$ cat src/rtl/uart_rx_seq_detect_pkg.sv
// Shared types and constants for the UART receiver with sequence detection.
package uart_rx_seq_detect_pkg;

  localparam int unsigned DataBits = 8;

  // Receiver FSM states
  typedef enum logic [2:0] {
    StIdle,
    StStart,
    StData,
    StStop,
    StBreak
  } rx_state_e;

endpackage

$ cat src/rtl/uart_rx_seq_detect_if.sv
// Serial input and receive-side result signals of the UART sequence detector.
interface uart_rx_seq_detect_if;
  import uart_rx_seq_detect_pkg::*;

  logic                in;
  logic [DataBits-1:0] rx_data;
  logic                rx_valid;
  logic                frame_err;
  logic                equal;

  // Line driver / result consumer side
  modport master (output in, input rx_data, rx_valid, frame_err, equal);
  // Receiver side
  modport slave (input in, output rx_data, rx_valid, frame_err, equal);
endinterface

$ cat src/rtl/uart_rx_core.sv
// 8N1 UART deframer: 2-flop synchroniser, oversampled bit timing FSM, data shifter.
module uart_rx_core
  import uart_rx_seq_detect_pkg::*;
#(
  parameter int unsigned ClksPerBit = 16
) (
  input  logic                clk_i,
  input  logic                rst_ni,
  input  logic                rx_i,
  output logic [DataBits-1:0] rx_data_o,
  output logic                rx_valid_o,
  output logic                frame_err_o
);

  localparam int unsigned CntW = $clog2(ClksPerBit);
  localparam int unsigned IdxW = $clog2(DataBits);
  localparam logic [CntW-1:0] MidCnt  = CntW'(ClksPerBit / 2 - 1);
  localparam logic [CntW-1:0] LastCnt = CntW'(ClksPerBit - 1);
  localparam logic [IdxW-1:0] LastIdx = IdxW'(DataBits - 1);

  logic [1:0]          sync_q;
  logic                sync_in;
  rx_state_e           state_q, state_d;
  logic [CntW-1:0]     cnt_q, cnt_d;
  logic [IdxW-1:0]     idx_q, idx_d;
  logic [DataBits-1:0] shift_q, shift_d;
  logic [DataBits-1:0] data_q, data_d;
  logic                valid_q, valid_d;
  logic                err_q, err_d;

  assign sync_in = sync_q[1];

  // State register, synchroniser and datapath registers
  always_ff @(posedge clk_i or negedge rst_ni) begin
    if (!rst_ni) begin
      sync_q  <= 2'b11;  // preset so an idle line is not seen as a start bit
      state_q <= StIdle;
      cnt_q   <= '0;
      idx_q   <= '0;
      shift_q <= '0;
      data_q  <= '0;
      valid_q <= 1'b0;
      err_q   <= 1'b0;
    end else begin
      sync_q  <= {sync_q[0], rx_i};
      state_q <= state_d;
      cnt_q   <= cnt_d;
      idx_q   <= idx_d;
      shift_q <= shift_d;
      data_q  <= data_d;
      valid_q <= valid_d;
      err_q   <= err_d;
    end
  end

  // Next-state logic: bit timing, bit index and data capture
  always_comb begin
    state_d = state_q;
    cnt_d   = cnt_q + 1'b1;
    idx_d   = idx_q;
    shift_d = shift_q;
    unique case (state_q)
      StIdle: begin
        cnt_d = '0;
        if (!sync_in) state_d = StStart;
      end
      StStart: begin
        if (cnt_q == MidCnt) begin
          cnt_d   = '0;
          idx_d   = '0;
          state_d = sync_in ? StIdle : StData;
        end
      end
      StData: begin
        // Full bit period after the start mid-point lands on each data mid-point
        if (cnt_q == LastCnt) begin
          cnt_d          = '0;
          shift_d[idx_q] = sync_in;
          idx_d          = idx_q + 1'b1;
          if (idx_q == LastIdx) state_d = StStop;
        end
      end
      StStop: begin
        if (cnt_q == LastCnt) begin
          cnt_d   = '0;
          state_d = sync_in ? StIdle : StBreak;
        end
      end
      StBreak: begin
        // A held-low line must return high before a new start is accepted
        cnt_d = '0;
        if (sync_in) state_d = StIdle;
      end
      default: state_d = StIdle;
    endcase
  end

  // Output logic: one-cycle result pulses decided at the stop-bit mid-point
  always_comb begin
    valid_d = 1'b0;
    err_d   = 1'b0;
    data_d  = data_q;
    if (state_q == StStop && cnt_q == LastCnt) begin
      if (sync_in) begin
        valid_d = 1'b1;
        data_d  = shift_q;
      end else begin
        err_d = 1'b1;
      end
    end
  end

  assign rx_data_o   = data_q;
  assign rx_valid_o  = valid_q;
  assign frame_err_o = err_q;

endmodule

$ cat src/rtl/uart_rx_seq_detect.sv
// UART receiver with a sticky flag for the last SeqLen bytes matching MatchSeq.
module uart_rx_seq_detect
  import uart_rx_seq_detect_pkg::*;
#(
  parameter int unsigned                  ClksPerBit = 16,
  parameter int unsigned                  SeqLen     = 3,
  parameter logic [DataBits*SeqLen-1:0]   MatchSeq   = 24'h393634
) (
  input logic                  clk_i,
  input logic                  rst_ni,
  uart_rx_seq_detect_if.slave  bus_io
);

  localparam int unsigned HistW = DataBits * SeqLen;
  localparam int unsigned FillW = $clog2(SeqLen + 1);

  logic [DataBits-1:0] rx_data;
  logic                rx_valid;
  logic                frame_err;
  logic [HistW-1:0]    hist_q, hist_d, hist_shift;
  logic [FillW-1:0]    fill_q, fill_d;
  logic                equal_q, equal_d;

  uart_rx_core #(
    .ClksPerBit (ClksPerBit)
  ) u_core (
    .clk_i       (clk_i),
    .rst_ni      (rst_ni),
    .rx_i        (bus_io.in),
    .rx_data_o   (rx_data),
    .rx_valid_o  (rx_valid),
    .frame_err_o (frame_err)
  );

  // Oldest byte falls off the top, newest enters the bottom
  assign hist_shift = HistW'({hist_q, rx_data});

  // History, fill count and sticky match registers
  always_ff @(posedge clk_i or negedge rst_ni) begin
    if (!rst_ni) begin
      hist_q  <= '0;
      fill_q  <= '0;
      equal_q <= 1'b0;
    end else begin
      hist_q  <= hist_d;
      fill_q  <= fill_d;
      equal_q <= equal_d;
    end
  end

  // Update history on each good byte; match only once the window is full
  always_comb begin
    hist_d  = hist_q;
    fill_d  = fill_q;
    equal_d = equal_q;
    if (rx_valid) begin
      hist_d = hist_shift;
      if (fill_q != FillW'(SeqLen)) fill_d = fill_q + 1'b1;
      if (fill_q >= FillW'(SeqLen - 1) && hist_shift == MatchSeq) equal_d = 1'b1;
    end
  end

  assign bus_io.rx_data   = rx_data;
  assign bus_io.rx_valid  = rx_valid;
  assign bus_io.frame_err = frame_err;
  assign bus_io.equal     = equal_q;

endmodule
$ cat src/flat_wrapper.sv
// flat-port wrapper written by rule: the top's interface ports become plain ports
module uart_rx_seq_detect_flat import uart_rx_seq_detect_pkg::*;
#(
  parameter int unsigned                  ClksPerBit = 16,
  parameter int unsigned                  SeqLen     = 3,
  parameter logic [DataBits*SeqLen-1:0]   MatchSeq   = 24'h393634
)
  (clk_i, rst_ni, bus_io_in, bus_io_rx_data, bus_io_rx_valid, bus_io_frame_err, bus_io_equal);
  uart_rx_seq_detect_if bus_io_i ();
  input logic clk_i;
  input logic rst_ni;
  input wire logic [$bits(bus_io_i.in)-1:0] bus_io_in;
  output wire logic [$bits(bus_io_i.rx_data)-1:0] bus_io_rx_data;
  output wire logic [$bits(bus_io_i.rx_valid)-1:0] bus_io_rx_valid;
  output wire logic [$bits(bus_io_i.frame_err)-1:0] bus_io_frame_err;
  output wire logic [$bits(bus_io_i.equal)-1:0] bus_io_equal;
  assign bus_io_i.in = bus_io_in;
  assign bus_io_rx_data = bus_io_i.rx_data;
  assign bus_io_rx_valid = bus_io_i.rx_valid;
  assign bus_io_frame_err = bus_io_i.frame_err;
  assign bus_io_equal = bus_io_i.equal;
  uart_rx_seq_detect #(.ClksPerBit(ClksPerBit), .SeqLen(SeqLen), .MatchSeq(MatchSeq)) u_core (.clk_i(clk_i), .rst_ni(rst_ni), .bus_io(bus_io_i));
endmodule
$ cat config.mk
export PLATFORM = asap7
export DESIGN_NAME = uart_rx_seq_detect_flat
export DESIGN_NICKNAME = d
export VERILOG_FILES = /design/src/rtl/uart_rx_seq_detect_pkg.sv /design/src/rtl/uart_rx_seq_detect_if.sv /design/src/rtl/uart_rx_core.sv /design/src/rtl/uart_rx_seq_detect.sv /design/src/flat_wrapper.sv
export SDC_FILE = /design/constraint.sdc
export NUM_CORES = 1
export LEC_CHECK = 0
export BUFFER_PORTS_ARGS = -buffer_cell BUFx2_ASAP7_75t_R
export CORE_ASPECT_RATIO = 0.6
export CORE_UTILIZATION = 55
export CORNER = TC
export CTS_BUF_LIST = BUFx4_ASAP7_75t_R BUFx8_ASAP7_75t_R
export DETAILED_ROUTE_END_ITERATION = 7
export GPL_ROUTABILITY_DRIVEN = 0
export HOLD_SLACK_MARGIN = 10.0
export PLACE_DENSITY = 0.84
export SLEW_MARGIN = 30
export SYNTH_ARGS = -nofsm -noshare
export SYNTH_HDL_FRONTEND = slang
export SYNTH_SLANG_ARGS = --single-unit
$ cat constraint.sdc
# times in ps, capacitances in fF
create_clock -name clk_i -period 330 [get_ports clk_i]
set_clock_uncertainty 20 [all_clocks]
set_input_delay 82.5 -clock clk_i [delete_from_list [all_inputs] [get_ports clk_i]]
set_output_delay 82.5 -clock clk_i [all_outputs]
set_load 0.5 [all_outputs]
; Word-level counts from Yosys, hierarchy flattened
; Cells that the tools add are included.
; W data, S select, Z words.
[word_totals]
regBits = 49
inputBits = 3
output_inout_bits = 11
[classes]
n_eq_ne = 15
n_lt_le_gt_ge = 3
n_mux = 22
add_sub_neg = 3
n_reduce_logical = 13
[op_table]
columns = operator, count
row1 = $mux W3, 9
row2 = $eq A24 B22 Y1 const B, 1
row3 = $pmux W3 S5, 1
row4 = $ne A2 B2 Y1 const B, 7
row5 = $pmux W4 S3, 1
row6 = $bwmux W8, 1
row7 = $mux W4, 2
row8 = $reduce_and A2 Y1, 4
row9 = $eq A3 B2 Y1 const B, 2
row10 = $eq A3 B3 Y1 const B, 2
row11 = $pmux W3 S2, 1
row12 = $reduce_and A6 Y1, 1
row13 = $mux W1, 5
row14 = $add A4 B1 Y4 const B, 1
row15 = $eq A4 B3 Y1 const B, 1
row16 = $eq A4 B4 Y1 const B, 1
row17 = $lt A3 B4 Y1 const B, 1
row18 = $reduce_or A2 Y1, 2
row19 = $add A3 B1 Y3 const B, 1
row20 = $demux W1 S3, 1
row21 = $eq A3 B1 Y1 const B, 1
row22 = $ge A3 B1 Y1 const B, 1
row23 = $logic_and A1 B1 Y1, 3
row24 = $logic_not A3 Y1, 1
row25 = other kinds (5), 5

; Logic depth before layout (Yosys ltp)
; Gate-level depths: netlist of run 1.
[depth]
ltp_word = 5
depth_mapped = 8
depth_no_buf = 5

; Hierarchy
; A second synthesis of run 1 with hierarchy kept.
[unflattened]
cells_unflattened = 228
area_unflattened_um2 = 34.467
[by_module_without_submodules]
columns = mod, seq_area_each_um2, cells_each, area_per_inst_um2, instances
row1 = uart_rx_core, 11.372, 148, 22.103, 1
row2 = uart_rx_seq_detect, 7.203, 80, 12.364, 1

; Worst setup path after synthesis of run 1
; Ideal clock, no wire load.
[synth_timing]
kind = reg2reg
start = register u_core.u_core.cnt_q[0]
end = register u_core.u_core.state_q[0]
setup_slack_ps = 32.8
stages_incl_launch_ff = 7
t_required_ps = 282.1
n_path_buf = 1
t_arrival_ps = 249.3
cell_sequence = DFFASRHQNx1 OR3x1 BUFx6f OA211x2 OR4x1 OR3x1 OAI21x1
[synth_between]
elab_chain_len = 3
elab_cells_between_ends = 6
[synth_rtl]
columns = item, line_no
row1 = from (decl), uart_rx_core.sv:24  ; logic [CntW-1:0] cnt_q, cnt_d;
row2 = from (signal assigned), uart_rx_core.sv:47  ; cnt_q <= cnt_d;
row3 = $eq A4 B4 Y1 / $eq A4 B3 Y1 (equally long branches), "uart_rx_core.sv:76, uart_rx_core.sv:84, uart_rx_core.sv:68"
row4 = $ne A2 B2 Y1 (no line), n/a
row5 = $reduce_and A6 Y1 (no line) (*), n/a
row6 = to (signal assigned), uart_rx_core.sv:37  ; state_q <= StIdle;
row7 = to (signal assigned), uart_rx_core.sv:46  ; state_q <= state_d;
row8 = to (decl), uart_rx_core.sv:23  ; rx_state_e state_q, state_d;
; Mark *: on every way between the ends. The rest lies on a longest branch, timed or not.
; A chain may end at the register's enable or synchronous reset.

; Worst setup path in the final report of run 1
[layout_timing]
start = register u_core.u_core.cnt_q[0]
end = register u_core.u_core.shift_q[0]
[layout_between]
elab_chain_len = 2
[layout_rtl]
columns = item, line_no
row1 = $eq A4 B4 Y1, uart_rx_core.sv:76  ; if (cnt_q == LastCnt) begin
row2 = $reduce_and A2 Y1 (no line), n/a
row3 = to (signal assigned), uart_rx_core.sv:49  ; shift_q <= shift_d;
row4 = to (decl), uart_rx_core.sv:26  ; logic [DataBits-1:0] shift_q, shift_d;
; Every way passes these cells.

==> metrics.txt, run 1 <==
# TYPE chip_impl_metric gauge
chip_impl_metric{name="worst-endpoint-arrival",unit="ps"} 329
chip_impl_metric{name="hpwl",unit="um"} 429
chip_impl_info{name="crit_top_cell",value="AND4x1_ASAP7_75t_R"} 1
chip_impl_metric{name="placementRows",unit=""} 22
chip_impl_metric{name="worst_slew_margin",unit="%"} 65.9
chip_impl_metric{name="post_cts_resized",unit=""} 0
chip_impl_metric{name="share_of_the_clock_period_used_by_the_worst_path",unit="%"} 90.2
chip_impl_metric{name="clock-sinks",unit=""} 49
chip_impl_metric{name="post_synth.cell_area_avg",unit="sq um"} 0.152
chip_impl_metric{name="vias_per_cell",unit=""} 6.72
chip_impl_metric{name="num_vias",unit=""} 2292
chip_impl_metric{name="areaGrowthSynthToFinish",unit="%"} 13.5
chip_impl_metric{name="crit_buf_inv",unit=""} 2
chip_impl_metric{name="r2r_setup_slack",unit="ps"} 32
chip_impl_info{name="tritoncts_clock_tree",value="built"} 1
chip_impl_metric{name="synth-compound-area-share",unit="%"} 16.2
chip_impl_metric{name="cp_slowest_stage_delay",unit="ps"} 79
chip_impl_metric{name="final_stage_net_count",unit=""} 300
chip_impl_metric{name="core_region_area",unit="sq um"} 60.6
chip_impl_metric{name="finalSetupTns",unit="ps"} 0
chip_impl_metric{name="cts_inserted_buffers",unit=""} 5
chip_impl_metric{name="share_of_post_route_cells_with_drive_strength_above_1",unit="%"} 24.9
chip_impl_metric{name="worst-endpoint-required",unit="ps"} 362
chip_impl_metric{name="place.port_buffers",unit=""} 13
chip_impl_metric{name="ir_drop",unit="mV"} 6.67
chip_impl_info{name="worst-setup-path-type",value="reg2reg"} 1
chip_impl_metric{name="grt_overflow",unit=""} 0
chip_impl_metric{name="cts-htree-levels",unit=""} 2
chip_impl_metric{name="min_period",unit="ps"} 298
chip_impl_metric{name="hold_buffers_post_cts",unit=""} 1
chip_impl_metric{name="setup_violations",unit=""} 0
chip_impl_metric{name="detail-route-antenna-nets",unit=""} 0
chip_impl_info{name="netlist.top_cell.by_area",value="DFFASRHQNx1_ASAP7_75t_R"} 1
chip_impl_metric{name="yosys_warnings",unit=""} 1
chip_impl_metric{name="grt_start_max_net_pins",unit=""} 32
chip_impl_info{name="root_buffer_master",value="BUFx4_ASAP7_75t_R"} 1
chip_impl_metric{name="post_synth_instance_area",unit="sq um"} 34.9
chip_impl_metric{name="yosys.area_share.simple",unit="%"} 22.1
chip_impl_metric{name="synth.lib_cells_used.distinct",unit=""} 29
chip_impl_metric{name="number_of_global_route_vias_before_repair",unit=""} 2030
chip_impl_metric{name="postLayoutSetupSlackWorst",unit="ps"} 32.4
chip_impl_metric{name="synth-seq-area-share",unit="%"} 53.2
chip_impl_metric{name="critical_path.max_fanout",unit=""} 6
chip_impl_metric{name="tightest_slew",unit="ps"} 109
chip_impl_metric{name="worst_skew_pair.late_latency",unit="ps"} 57
chip_impl_info{name="outcome",value="finished, final reports clean"} 1
chip_impl_metric{name="design.portCount",unit=""} 14
chip_impl_metric{name="synth-adder-area-share",unit="%"} 0
chip_impl_info{name="leading_post_synthesis_cells_by_cell_area",value="DFFASRHQNx1_ASAP7_75t_R, OA21x2_ASAP7_75t_R, NAND2x1_ASAP7_75t_R, AOI21x1_ASAP7_75t_R, INVx1_ASAP7_75t_R"} 1
chip_impl_info{name="end_kind",value="register"} 1
chip_impl_metric{name="drv_slew",unit=""} 0
chip_impl_metric{name="routedWlPerCell",unit="um"} 1.61
chip_impl_metric{name="postRouteWirelength",unit="um"} 550
chip_impl_info{name="critical_path.cell_chain",value="OR3x1 > BUFx3 > INVx1 > AND4x1 > AND4x1 > NOR2x1"} 1
chip_impl_metric{name="global_route.usage.total",unit="%"} 7.17
chip_impl_metric{name="max_cap_violations",unit=""} 0
chip_impl_metric{name="static-leakage-power",unit="uW"} 0.0254
chip_impl_metric{name="final-hold-violation-count",unit=""} 0
chip_impl_info{name="critPathTopFamily",value="simple AND/OR/NAND/NOR gates"} 1
chip_impl_metric{name="clockBufferDepth",unit=""} 2
chip_impl_info{name="grt_setup_unrepaired",value="false"} 1
chip_impl_metric{name="chipWidth",unit="um"} 12.3
chip_impl_metric{name="first_pass_grt_wire_length",unit="um"} 941
chip_impl_metric{name="drt_iter0_markers",unit=""} 64
chip_impl_info{name="timing.hold.worst.class",value="in2async"} 1
chip_impl_metric{name="ys_seq_elements",unit=""} 49
chip_impl_metric{name="dp_worst_setup_slack",unit="ps"} 36.6
chip_impl_metric{name="die_height",unit="um"} 8.17
chip_impl_info{name="combinational_family_with_the_most_area_after_synthesis",value="simple AND/OR/NAND/NOR gates"} 1
chip_impl_metric{name="drt_pre_antenna_iters",unit=""} 4
chip_impl_metric{name="p_per_cell_area",unit="nW/um^2"} 16900
chip_impl_metric{name="yosys.area.top_type_share",unit="%"} 53.2
chip_impl_info{name="critPathLaunchType",value="register"} 1
chip_impl_metric{name="floorplan.initialDensity",unit="%"} 57.6
chip_impl_metric{name="synth_cells",unit=""} 230
chip_impl_metric{name="drc_errors",unit=""} 0
chip_impl_metric{name="placedCellCount",unit=""} 333
chip_impl_metric{name="timing.fmax",unit="MHz"} 3360
chip_impl_metric{name="dieArea",unit="sq um"} 100
chip_impl_metric{name="cts_setup_buffers",unit=""} 0
chip_impl_metric{name="yosys.area_share.xor_xnor",unit="%"} 0.919
chip_impl_metric{name="antenna_cells_inserted",unit=""} 0
chip_impl_metric{name="clock_transition_time_at_the_flip_flop_clock_pins_of_the_worst_setup_and_hold_paths",unit="ps"} 26
chip_impl_info{name="slowest_stage",value="DFFASRHQNx1_ASAP7_75t_R"} 1
chip_impl_metric{name="instances_no_fill",unit=""} 341
where the power goes:
group	leakage (uW)	internal [uW]	total, uW	switching, uW
logic	0.0168	144	287	143
clock network	0.000725	29.7	81.9	52.2
registers	0.00789	244	301	56.6
sequential cells by signal, indices dropped and copies added, names as in the netlist:
register                   cells
u_core.u_core.rx_valid_o       1
u_core.fill_q                  2
u_core.u_core.sync_q           2
u_core.hist_q                 16
u_core.u_core.idx_q            3
u_core.u_core.shift_q          8
u_core.u_core.frame_err_o      1
u_core.u_core.rx_data_o        8
u_core.u_core.state_q          3
u_core.u_core.cnt_q            4
u_core.bus_io.equal            1
cells in the mapped netlist:
library cell	count
OAI21x1_ASAP7_75t_R	5
NAND2x1_ASAP7_75t_R	25
AND2x2_ASAP7_75t_R	10
NOR2x1_ASAP7_75t_R	7
BUFx4f_ASAP7_75t_R	1
DFFASRHQNx1_ASAP7_75t_R	49
INVx2_ASAP7_75t_R	1
OR4x1_ASAP7_75t_R	6
BUFx12f_ASAP7_75t_R	1
OAI22x1_ASAP7_75t_R	1
BUFx6f_ASAP7_75t_R	2
AND3x1_ASAP7_75t_R	10
BUFx2_ASAP7_75t_R	8
AO21x1_ASAP7_75t_R	5
OR4x2_ASAP7_75t_R	1
OR3x1_ASAP7_75t_R	12
OR5x1_ASAP7_75t_R	3
OA211x2_ASAP7_75t_R	1
AND4x2_ASAP7_75t_R	2
AO22x1_ASAP7_75t_R	1
AO21x2_ASAP7_75t_R	1
AOI21x1_ASAP7_75t_R	13
OA21x2_ASAP7_75t_R	24
INVx1_ASAP7_75t_R	29
XOR2x2_ASAP7_75t_R	1
TIEHIx1_ASAP7_75t_R	1
AND4x1_ASAP7_75t_R	8
AO221x2_ASAP7_75t_R	1
XNOR2x2_ASAP7_75t_R	1
area by class of cell:
cell class                      instances  area [sq um]
Fill cell                             306          21.0
Sequential cell                        49          18.6
Multi-Input combinational cell        138          13.7
Tie cell                               49          2.14
Timing Repair Buffer                   24          1.95
Inverter                               30          1.33
Tap cell                               44          1.28
Clock buffer                            5         0.510
Clock inverter                          2         0.131
final timing paths:
path | start | to | depth (start not counted)
setup / recovery | u_core.u_core.cnt_q[0] | u_core.u_core.shift_q[0] | 6
hold / removal | rst_ni | u_core.u_core.frame_err_o | 1
max in group asynchronous | rst_ni | u_core.u_core.shift_q[3] | 2
setup reg to reg | u_core.u_core.cnt_q[0] | u_core.u_core.shift_q[0] | 6
min in group clk_i | bus_io_in | u_core.u_core.sync_q[0] | 2
hold reg to reg | u_core.u_core.sync_q[0] | u_core.u_core.sync_q[1] | 1
layout by cell type (no fill, tap or decap), types with 3 or more instances in the layout:
master	instances
BUFx3_ASAP7_75t_R	9
OR3x1_ASAP7_75t_R	12
AOI21x1_ASAP7_75t_R	13
BUFx2_ASAP7_75t_R	14
OA21x2_ASAP7_75t_R	24
AND3x1_ASAP7_75t_R	10
NAND2x1_ASAP7_75t_R	25
DFFASRHQNx1_ASAP7_75t_R	49
NOR2x1_ASAP7_75t_R	7
OR5x1_ASAP7_75t_R	3
BUFx4_ASAP7_75t_R	5
AO21x1_ASAP7_75t_R	5
TIEHIx1_ASAP7_75t_R	49
OR4x1_ASAP7_75t_R	6
AND4x1_ASAP7_75t_R	8
AND2x2_ASAP7_75t_R	10
OAI21x1_ASAP7_75t_R	5
INVx1_ASAP7_75t_R	29
per-stage QoR:
step,total power [uW],hold slack [ps],area (sq um),utilization (%)
6_report,670,18.4,39.6,65.3
5_1_grt,696,16.5,39.6,65.3
4_1_cts,672,19.2,39.6,65.3
3_5_place_dp,592,27.6,38.9,64.2
3_3_place_gp,587,26.8,38.9,64.2
2_1_floorplan,543,26.6,37.0,-
kinds of logic (layout without fill, tap and decap cells):
logic type | Yosys count | after routing
flip-flops | 49 | 49
buffers and inverters | 42 | 61
other | 1 | 49
AO/OA/AOI/OAI | 52 | 52
XOR/XNOR | 2 | 2
AND/OR/NAND/NOR | 84 | 84
routing by layer:
layer	routed length (um)	vias up	global-route usage, %
M1	-	852	-
M2	224	1242	19.9
M3	233	182	12.0
M4	83	16	2.28
M5	8	0	1.43
M6	0	0	0
M7	0	-	0
(Power assumes the default switching activity.)
==> inputs of run 2 (changes only) <==
--- a/config.mk
+++ b/config.mk
@@ -14,7 +14,10 @@
 export GPL_ROUTABILITY_DRIVEN = 0
 export HOLD_SLACK_MARGIN = 10.0
 export PLACE_DENSITY = 0.84
+export SETUP_SLACK_MARGIN = 2.0
 export SLEW_MARGIN = 30
 export SYNTH_ARGS = -nofsm -noshare
 export SYNTH_HDL_FRONTEND = slang
+export SYNTH_HIERARCHICAL = 1
+export SYNTH_MINIMUM_KEEP_SIZE = 0
 export SYNTH_SLANG_ARGS = --single-unit
==> run 2 against run 1 <==
Compared with the run above:
- clock power is 9.4% higher
- combinational power down 69%
- critical path depth is 2 lower
- utilization rose by 0.057 points
- routed wire length rose by 4.0%
- sequential cell count did not move
- design area down 0.44%
- fmax decreased by 3.4%
- via count fell by 0.17%
- critical endpoint is now u_core/u_core/rx_data_o[4]
==> metrics.txt, run 2 <==
# TYPE chip_impl_metric gauge
chip_impl_metric{name="ir_drop",unit="mV"} 2.96
chip_impl_metric{name="setup_violations",unit=""} 0
chip_impl_info{name="yosys_most_used_dff",value="DFFASRHQNx1_ASAP7_75t_R"} 1
chip_impl_metric{name="share_of_post_route_cells_with_drive_strength_above_1",unit="%"} 26.4
chip_impl_metric{name="floorplan.initialDensity",unit="%"} 57.2
chip_impl_metric{name="post_cts_resized",unit=""} 0
chip_impl_metric{name="placementRows",unit=""} 22
chip_impl_metric{name="cts_inserted_buffers",unit=""} 5
chip_impl_metric{name="synth_cells",unit=""} 228
chip_impl_metric{name="areaGrowthSynthToFinish",unit="%"} 14.4
chip_impl_metric{name="ys_seq_elements",unit=""} 49
chip_impl_metric{name="grt_overflow",unit=""} 0
chip_impl_metric{name="drv_slew",unit=""} 0
chip_impl_metric{name="max_cap_violations",unit=""} 0
chip_impl_info{name="end_kind",value="register"} 1
chip_impl_info{name="tritoncts_clock_tree",value="built"} 1
chip_impl_metric{name="drc_errors",unit=""} 0
chip_impl_metric{name="synth.lib_cells_used.distinct",unit=""} 31
chip_impl_info{name="gr-max-usage-layer",value="M2"} 1
chip_impl_metric{name="drt_pre_antenna_iters",unit=""} 4
chip_impl_metric{name="globalRoutem3Util",unit="%"} 13.6
chip_impl_info{name="grt_setup_unrepaired",value="false"} 1
chip_impl_metric{name="net_switching_power",unit="uW"} 110
chip_impl_info{name="worst-setup-path-type",value="reg2reg"} 1
chip_impl_metric{name="p_total",unit="uW"} 307
chip_impl_info{name="outcome",value="finished, final reports clean"} 1
chip_impl_metric{name="synth_async_sr_flop_share",unit="%"} 100
chip_impl_metric{name="yosys_warnings",unit=""} 34
chip_impl_metric{name="worst-endpoint-required",unit="ps"} 350
chip_impl_info{name="synth_top_cells_by_count",value="DFFASRHQNx1_ASAP7_75t_R, INVx1_ASAP7_75t_R, AND2x2_ASAP7_75t_R"} 1
chip_impl_metric{name="timing.fmax",unit="MHz"} 3250
chip_impl_info{name="hold_start",value="bus_io_in"} 1
chip_impl_info{name="critPathLaunchType",value="register"} 1
chip_impl_metric{name="hold_buffers_post_cts",unit=""} 1
chip_impl_metric{name="routedWlPerCell",unit="um"} 1.69
chip_impl_metric{name="detail-route-antenna-nets",unit=""} 0
chip_impl_metric{name="r2r_setup_slack",unit="ps"} 22
chip_impl_metric{name="worst_skew_pair.late_latency",unit="ps"} 58
chip_impl_metric{name="global_route.usage.m2",unit="%"} 18.7
chip_impl_metric{name="num_vias",unit=""} 2288
chip_impl_metric{name="design.portCount",unit=""} 14
chip_impl_metric{name="first_pass_grt_wire_length",unit="um"} 946
chip_impl_metric{name="postRouteWirelength",unit="um"} 572
chip_impl_metric{name="drt_iter0_markers",unit=""} 96
chip_impl_metric{name="hpwl",unit="um"} 437
chip_impl_metric{name="clock-sinks",unit=""} 49
chip_impl_metric{name="grt_start_max_net_pins",unit=""} 28
chip_impl_info{name="leading_post_synthesis_cells_by_cell_area",value="DFFASRHQNx1_ASAP7_75t_R, AOI21x1_ASAP7_75t_R, AND2x2_ASAP7_75t_R, OA21x2_ASAP7_75t_R, NOR2x1_ASAP7_75t_R"} 1
chip_impl_metric{name="largest_register_ffs",unit=""} 16
chip_impl_metric{name="yosys.area.top_type_share",unit="%"} 53.9
chip_impl_metric{name="p_sw_share",unit="%"} 35.9
chip_impl_metric{name="proportion_of_power_drawn_by_combinational_gates",unit="%"} 28.6
chip_impl_metric{name="min_period",unit="ps"} 308
chip_impl_metric{name="post_synth.cell_area_avg",unit="sq um"} 0.151
chip_impl_metric{name="worst_slew_margin",unit="%"} 61.9
chip_impl_metric{name="chipWidth",unit="um"} 12.2
chip_impl_info{name="worstHoldEndpoint",value="u_core/u_core/sync_q[0]"} 1
chip_impl_metric{name="die_height",unit="um"} 8.13
chip_impl_metric{name="whs_path_depth",unit=""} 2
chip_impl_metric{name="final_stage_net_count",unit=""} 297
chip_impl_metric{name="final.fill_count",unit=""} 300
chip_impl_metric{name="number_of_global_route_vias_before_repair",unit=""} 2046
chip_impl_info{name="root_buffer_master",value="BUFx4_ASAP7_75t_R"} 1
chip_impl_metric{name="static-leakage-power",unit="uW"} 0.0285
chip_impl_metric{name="cts-htree-levels",unit=""} 2
chip_impl_metric{name="dieArea",unit="sq um"} 99.4
chip_impl_metric{name="cts_setup_buffers",unit=""} 0
chip_impl_info{name="layout.cells.most_common_list",value="DFFASRHQNx1_ASAP7_75t_R, TIEHIx1_ASAP7_75t_R, INVx1_ASAP7_75t_R"} 1
chip_impl_metric{name="r2r_cells",unit=""} 4
chip_impl_metric{name="clockBufferDepth",unit=""} 2
chip_impl_info{name="crit-reg2reg-launch",value="u_core/u_core/cnt_q[3]"} 1
chip_impl_info{name="reg2reg_to",value="u_core/u_core/rx_data_o[4]"} 1
chip_impl_metric{name="clock_power_share",unit="%"} 29.2
chip_impl_metric{name="worst-endpoint-arrival",unit="ps"} 328
chip_impl_metric{name="m4_usage",unit="%"} 2.42
chip_impl_metric{name="finalSetupTns",unit="ps"} 0
chip_impl_metric{name="post_synth_instance_area",unit="sq um"} 34.5
chip_impl_metric{name="internal-power",unit="uW"} 197
chip_impl_metric{name="critical_path.max_fanout",unit=""} 9
chip_impl_info{name="timing.hold.worst.class",value="in2reg"} 1
chip_impl_metric{name="synth-seq-area-share",unit="%"} 53.9
chip_impl_metric{name="clock_transition_time_at_the_flip_flop_clock_pins_of_the_worst_setup_and_hold_paths",unit="ps"} 27
chip_impl_metric{name="core_region_area",unit="sq um"} 60.3
chip_impl_metric{name="antenna_cells_inserted",unit=""} 0
chip_impl_metric{name="vias_per_cell",unit=""} 6.75
chip_impl_metric{name="place.port_buffers",unit=""} 13
chip_impl_metric{name="global_route.usage.total",unit="%"} 7.50
chip_impl_info{name="netlist.top_cell.by_area",value="DFFASRHQNx1_ASAP7_75t_R"} 1
chip_impl_metric{name="final-hold-violation-count",unit=""} 0
chip_impl_info{name="largest_register",value="u_core/hist_q"} 1
chip_impl_metric{name="seq_power_share",unit="%"} 42.2
chip_impl_metric{name="p_per_cell_area",unit="nW/um^2"} 7780
chip_impl_metric{name="tightest_slew",unit="ps"} 122
chip_impl_info{name="yosysMostFrequentCell",value="DFFASRHQNx1_ASAP7_75t_R"} 1
chip_impl_metric{name="share_of_the_clock_period_used_by_the_worst_path",unit="%"} 93.3
[run 2: changes by cell type after synthesis, moves of 3 or more]
cell,before,now
AOI21x1_ASAP7_75t_R,13,20
OA21x2_ASAP7_75t_R,24,18
NOR2x1_ASAP7_75t_R,7,18
OAI21x1_ASAP7_75t_R,5,2
AND4x1_ASAP7_75t_R,8,2
AO21x1_ASAP7_75t_R,5,14
AND2x2_ASAP7_75t_R,10,21
AND3x1_ASAP7_75t_R,10,5
OR3x1_ASAP7_75t_R,12,7
NAND2x1_ASAP7_75t_R,25,10
[run 2: worst max-delay path by stage]
stage,from,endpoint
floorplan,u_core/u_core/cnt_q[0],u_core/u_core/rx_data_o[0]
global placement,u_core/u_core/cnt_q[3],u_core/u_core/rx_data_o[4]
detailed placement,u_core/u_core/cnt_q[3],u_core/u_core/rx_data_o[4]
CTS,u_core/u_core/cnt_q[3],u_core/u_core/rx_data_o[4]
global route,u_core/u_core/cnt_q[3],u_core/u_core/rx_data_o[4]
finish,u_core/u_core/cnt_q[3],u_core/u_core/rx_data_o[4]
[run 2: critical path: stages, from the launching register on]
cell	delay, ps
DFFASRHQNx1_ASAP7_75t_R	72
OR4x1_ASAP7_75t_R	63
OR5x1_ASAP7_75t_R	83
AND2x2_ASAP7_75t_R	37
AOI21x1_ASAP7_75t_R	13
[run 2: layer usage]
layer / wire length (um) / vias up
M7: 0 / -
M1: - / 830
M6: 0 / 0
M4: 77 / 23
M2: 216 / 1256
M3: 263 / 179
M5: 14 / 0
[run 2: layout make-up]
type	count	area [sq um]	share of cell area (%)
multi-input combinational	137	13.5	34.2
inverter	30	1.43	3.62
timing repair buffer	22	1.78	4.51
sequential	49	18.6	47.1
tie	49	2.14	5.43
tap	44	1.28	3.25
clock buffer	6	0.612	1.55
clock inverter	2	0.117	0.296
[run 2: kinds of logic (layout without fill, tap and decap cells)]
kind of cell	count (synthesis)	count (layout)	synth area share [%]
other cells	2	49	0.254
xor+xnor	2	2	0.931
compound gates	58	58	17.7
simple gates	77	77	20.6
buf+inv	40	60	6.68
flops	49	49	53.9
[run 2: metrics by stage]
step	utilization, %	setup slack (ps)	instance area [sq um]	instances	hold slack [ps]
6_report	65.4	22.0	39.4	339	20.0
5_1_grt	65.4	16.8	39.4	339	17.4
4_1_cts	65.4	25.3	39.4	339	18.5
3_5_place_dp	64.1	22.9	38.6	330	26.9
3_3_place_gp	64.1	30.4	38.6	330	26.7
2_1_floorplan	-	41.9	36.5	275	26.6
[run 2: power groups by stage]
stage	Clock [uW]	Sequential [uW]	Combinational, uW
6_report	89.6	129	87.9
3_5_place_dp	0	133	86.6
3_3_place_gp	0	132	85.0
5_1_grt	94.5	130	92.0
2_1_floorplan	0	135	63.6
4_1_cts	89.8	129	87.2
==> inputs of run 3 (changes only) <==
--- a/config.mk
+++ b/config.mk
@@ -5,15 +5,15 @@
 export SDC_FILE = /design/constraint.sdc
 export NUM_CORES = 1
 export LEC_CHECK = 0
-export BUFFER_PORTS_ARGS = -buffer_cell BUFx2_ASAP7_75t_R
 export CORE_ASPECT_RATIO = 0.6
 export CORE_UTILIZATION = 55
 export CORNER = TC
 export CTS_BUF_LIST = BUFx4_ASAP7_75t_R BUFx8_ASAP7_75t_R
 export DETAILED_ROUTE_END_ITERATION = 7
+export DONT_BUFFER_PORTS = 1
 export GPL_ROUTABILITY_DRIVEN = 0
 export HOLD_SLACK_MARGIN = 10.0
-export PLACE_DENSITY = 0.84
+export PLACE_DENSITY = 0.82
 export SETUP_SLACK_MARGIN = 2.0
 export SLEW_MARGIN = 30
 export SYNTH_ARGS = -nofsm -noshare
==> run 3 against run 2 <==
Compared with the run above:
- non-clock buffer count fell by 10
- first-iteration DRC count down 34%
- hold slack got worse by 6.7 ps
==> metrics.txt, run 3 (synthesis results as in run 2) <==
# TYPE chip_impl_metric gauge
chip_impl_metric{name="routedWlPerCell",unit="um"} 1.71
chip_impl_info{name="timing.hold.worst.class",value="in2async"} 1
chip_impl_metric{name="share_of_the_clock_period_used_by_the_worst_path",unit="%"} 96.4
chip_impl_metric{name="postRouteWirelength",unit="um"} 561
chip_impl_metric{name="detail-route-antenna-nets",unit=""} 0
chip_impl_info{name="critical_path.cell_chain",value="INVx1 > BUFx6f"} 1
chip_impl_info{name="reg2reg_to",value="u_core/u_core/rx_data_o[4]"} 1
chip_impl_info{name="end_kind",value="output pin"} 1
chip_impl_metric{name="r2r_setup_slack",unit="ps"} 20
chip_impl_metric{name="internal-power",unit="uW"} 194
chip_impl_metric{name="core_region_area",unit="sq um"} 60.3
chip_impl_metric{name="p_per_cell_area",unit="nW/um^2"} 7830
chip_impl_info{name="tritoncts_clock_tree",value="built"} 1
chip_impl_metric{name="antenna_cells_inserted",unit=""} 0
chip_impl_metric{name="dieArea",unit="sq um"} 99.4
chip_impl_metric{name="drc_errors",unit=""} 0
chip_impl_metric{name="clockBufferDepth",unit=""} 2
chip_impl_metric{name="cts_inserted_buffers",unit=""} 5
chip_impl_metric{name="drv_slew",unit=""} 0
chip_impl_info{name="grt_setup_unrepaired",value="false"} 1
chip_impl_metric{name="globalRoutem3Util",unit="%"} 11.6
chip_impl_metric{name="cts-htree-levels",unit=""} 2
chip_impl_metric{name="whs",unit="ps"} 13.4
chip_impl_metric{name="final.fill_count",unit=""} 302
chip_impl_metric{name="worst-endpoint-required",unit="ps"} 228
chip_impl_metric{name="critical_path.max_fanout",unit=""} 22
chip_impl_metric{name="worst_skew_pair.late_latency",unit="ps"} 59
chip_impl_metric{name="share_of_post_route_cells_with_drive_strength_above_1",unit="%"} 23.9
chip_impl_metric{name="timing.fmax",unit="MHz"} 3140
chip_impl_metric{name="final_util",unit="%"} 64.7
chip_impl_metric{name="vias_per_cell",unit=""} 6.64
chip_impl_metric{name="floorplan.initialDensity",unit="%"} 57.2
chip_impl_info{name="outcome",value="finished, final reports clean"} 1
chip_impl_metric{name="global_route.usage.m2",unit="%"} 19.6
chip_impl_metric{name="die_height",unit="um"} 8.13
chip_impl_metric{name="clock_power_share",unit="%"} 29.0
chip_impl_metric{name="m4_usage",unit="%"} 3.02
chip_impl_metric{name="ir_drop",unit="mV"} 3.39
chip_impl_metric{name="first_pass_grt_wire_length",unit="um"} 918
chip_impl_metric{name="wl_m3",unit="um"} 240
chip_impl_metric{name="instances_no_fill",unit=""} 329
chip_impl_metric{name="drt_pre_antenna_iters",unit=""} 4
chip_impl_metric{name="placedCellCount",unit=""} 315
chip_impl_info{name="gr-max-usage-layer",value="M2"} 1
chip_impl_metric{name="seq_power_share",unit="%"} 42.3
chip_impl_metric{name="grt_overflow",unit=""} 0
chip_impl_metric{name="max_cap_violations",unit=""} 0
chip_impl_metric{name="clock_transition_time_at_the_flip_flop_clock_pins_of_the_worst_setup_and_hold_paths",unit="ps"} 27
chip_impl_metric{name="num_vias",unit=""} 2185
chip_impl_metric{name="finalSetupTns",unit="ps"} 0
chip_impl_metric{name="final-hold-violation-count",unit=""} 0
chip_impl_metric{name="number_of_global_route_vias_before_repair",unit=""} 1852
chip_impl_metric{name="areaGrowthSynthToFinish",unit="%"} 13.3
chip_impl_metric{name="r2r_cells",unit=""} 4
chip_impl_metric{name="static-leakage-power",unit="uW"} 0.0277
chip_impl_metric{name="grt_start_max_net_pins",unit=""} 50
chip_impl_metric{name="dp_worst_setup_slack",unit="ps"} 23.7
chip_impl_info{name="worst-setup-path-type",value="reg2out"} 1
chip_impl_info{name="layout.cells.most_common_list",value="DFFASRHQNx1_ASAP7_75t_R, TIEHIx1_ASAP7_75t_R, INVx1_ASAP7_75t_R"} 1
chip_impl_info{name="slowest_stage",value="DFFASRHQNx1_ASAP7_75t_R"} 1
chip_impl_metric{name="hpwl",unit="um"} 416
chip_impl_metric{name="final_stage_net_count",unit=""} 287
chip_impl_info{name="largest_register",value="u_core/hist_q"} 1
chip_impl_metric{name="cts_setup_buffers",unit=""} 0
chip_impl_metric{name="detailroute.wirelength.m4",unit="um"} 76
chip_impl_metric{name="proportion_of_power_drawn_by_combinational_gates",unit="%"} 28.7
chip_impl_metric{name="p_sw_share",unit="%"} 36.5
chip_impl_info{name="root_buffer_master",value="BUFx4_ASAP7_75t_R"} 1
chip_impl_metric{name="drt_iter0_markers",unit=""} 63
chip_impl_metric{name="cp_slowest_stage_delay",unit="ps"} 59
chip_impl_metric{name="worst_slew_margin",unit="%"} 70.1
chip_impl_metric{name="chipWidth",unit="um"} 12.2
chip_impl_metric{name="crit_buf_inv",unit=""} 2
chip_impl_metric{name="setup_violations",unit=""} 0
chip_impl_metric{name="min_period",unit="ps"} 318
chip_impl_metric{name="design.portCount",unit=""} 14
chip_impl_metric{name="postLayoutSetupSlackWorst",unit="ps"} 12.0
chip_impl_info{name="crit-reg2reg-launch",value="u_core/u_core/cnt_q[3]"} 1
chip_impl_metric{name="global_route.usage.total",unit="%"} 7.24
chip_impl_metric{name="worst-endpoint-arrival",unit="ps"} 215
chip_impl_metric{name="place.port_buffers",unit=""} 0
chip_impl_metric{name="post_cts_resized",unit=""} 0
chip_impl_info{name="critPathLaunchType",value="register"} 1
chip_impl_metric{name="routedLengthm2",unit="um"} 232
chip_impl_metric{name="tightest_slew",unit="ps"} 95.8
chip_impl_info{name="critPathTopFamily",value="buffers and inverters"} 1
chip_impl_metric{name="placementRows",unit=""} 22
chip_impl_metric{name="net_switching_power",unit="uW"} 112
chip_impl_metric{name="clock-sinks",unit=""} 49
chip_impl_metric{name="largest_register_ffs",unit=""} 16
## run 3: how the worst max path moves through the flow
stage | from | to | slack [ps] | cells after the start
CTS | u_core/u_core/rx_valid_o | bus_io_rx_valid | 14 | 2
detailed placement | u_core/u_core/cnt_q[3] | u_core/u_core/rx_data_o[7] | 24 | 4
floorplan | u_core/u_core/cnt_q[0] | u_core/u_core/rx_data_o[0] | 42 | 5
finish | u_core/u_core/rx_valid_o | bus_io_rx_valid | 12 | 2
global placement | u_core/u_core/cnt_q[3] | u_core/u_core/rx_data_o[4] | 30 | 4
global route | u_core/u_core/rx_valid_o | bus_io_rx_valid | 6 | 2
## run 3: cell type report
cell class	instances	area [sq um]	share of cell area (%)
clock buffers	5	0.510	1.31
multi-input cells	137	13.5	34.6
tie cells	49	2.14	5.49
well taps	44	1.28	3.29
repair buffers	12	1.40	3.58
clock inverters	3	0.204	0.523
inverters	30	1.43	3.66
flip-flops and latches	49	18.6	47.6
## run 3: layer usage
metal	share of wire, %	vias up
M5	1.8	2
M7	0	-
M1	-	810
M2	41	1186
M6	0.18	0
M4	14	17
M3	43	170
## run 3: power groups by stage
stage                     logic [uW]  clock network [uW]  registers, uW
after floorplan                 63.6                   0            135
after global placement          79.7                   0            133
after detailed placement        80.9                   0            133
after CTS                       84.8                88.5            129
after global routing            91.6                93.1            130
final                           87.9                88.6            129
## run 3: timing repair
item	in CTS	in global routing
setup endpoints to repair	0	0
hold endpoints to repair	50	7
hold buffers	3	1
## run 3: through the flow
step / instance area (sq um) / total power [uW]
finish: 39.0 / 306
global route: 39.0 / 315
CTS: 38.4 / 302
detailed placement: 37.5 / 214
global placement: 37.5 / 212
floorplan: 36.5 / 199
## run 3: worst register-to-register path, stage delays in order (launching register included)
cell and delay [ps]:
DFFASRHQNx1_ASAP7_75t_R 74, OR4x1_ASAP7_75t_R 62, OR5x1_ASAP7_75t_R 84, AND2x2_ASAP7_75t_R 40
AOI21x1_ASAP7_75t_R 13
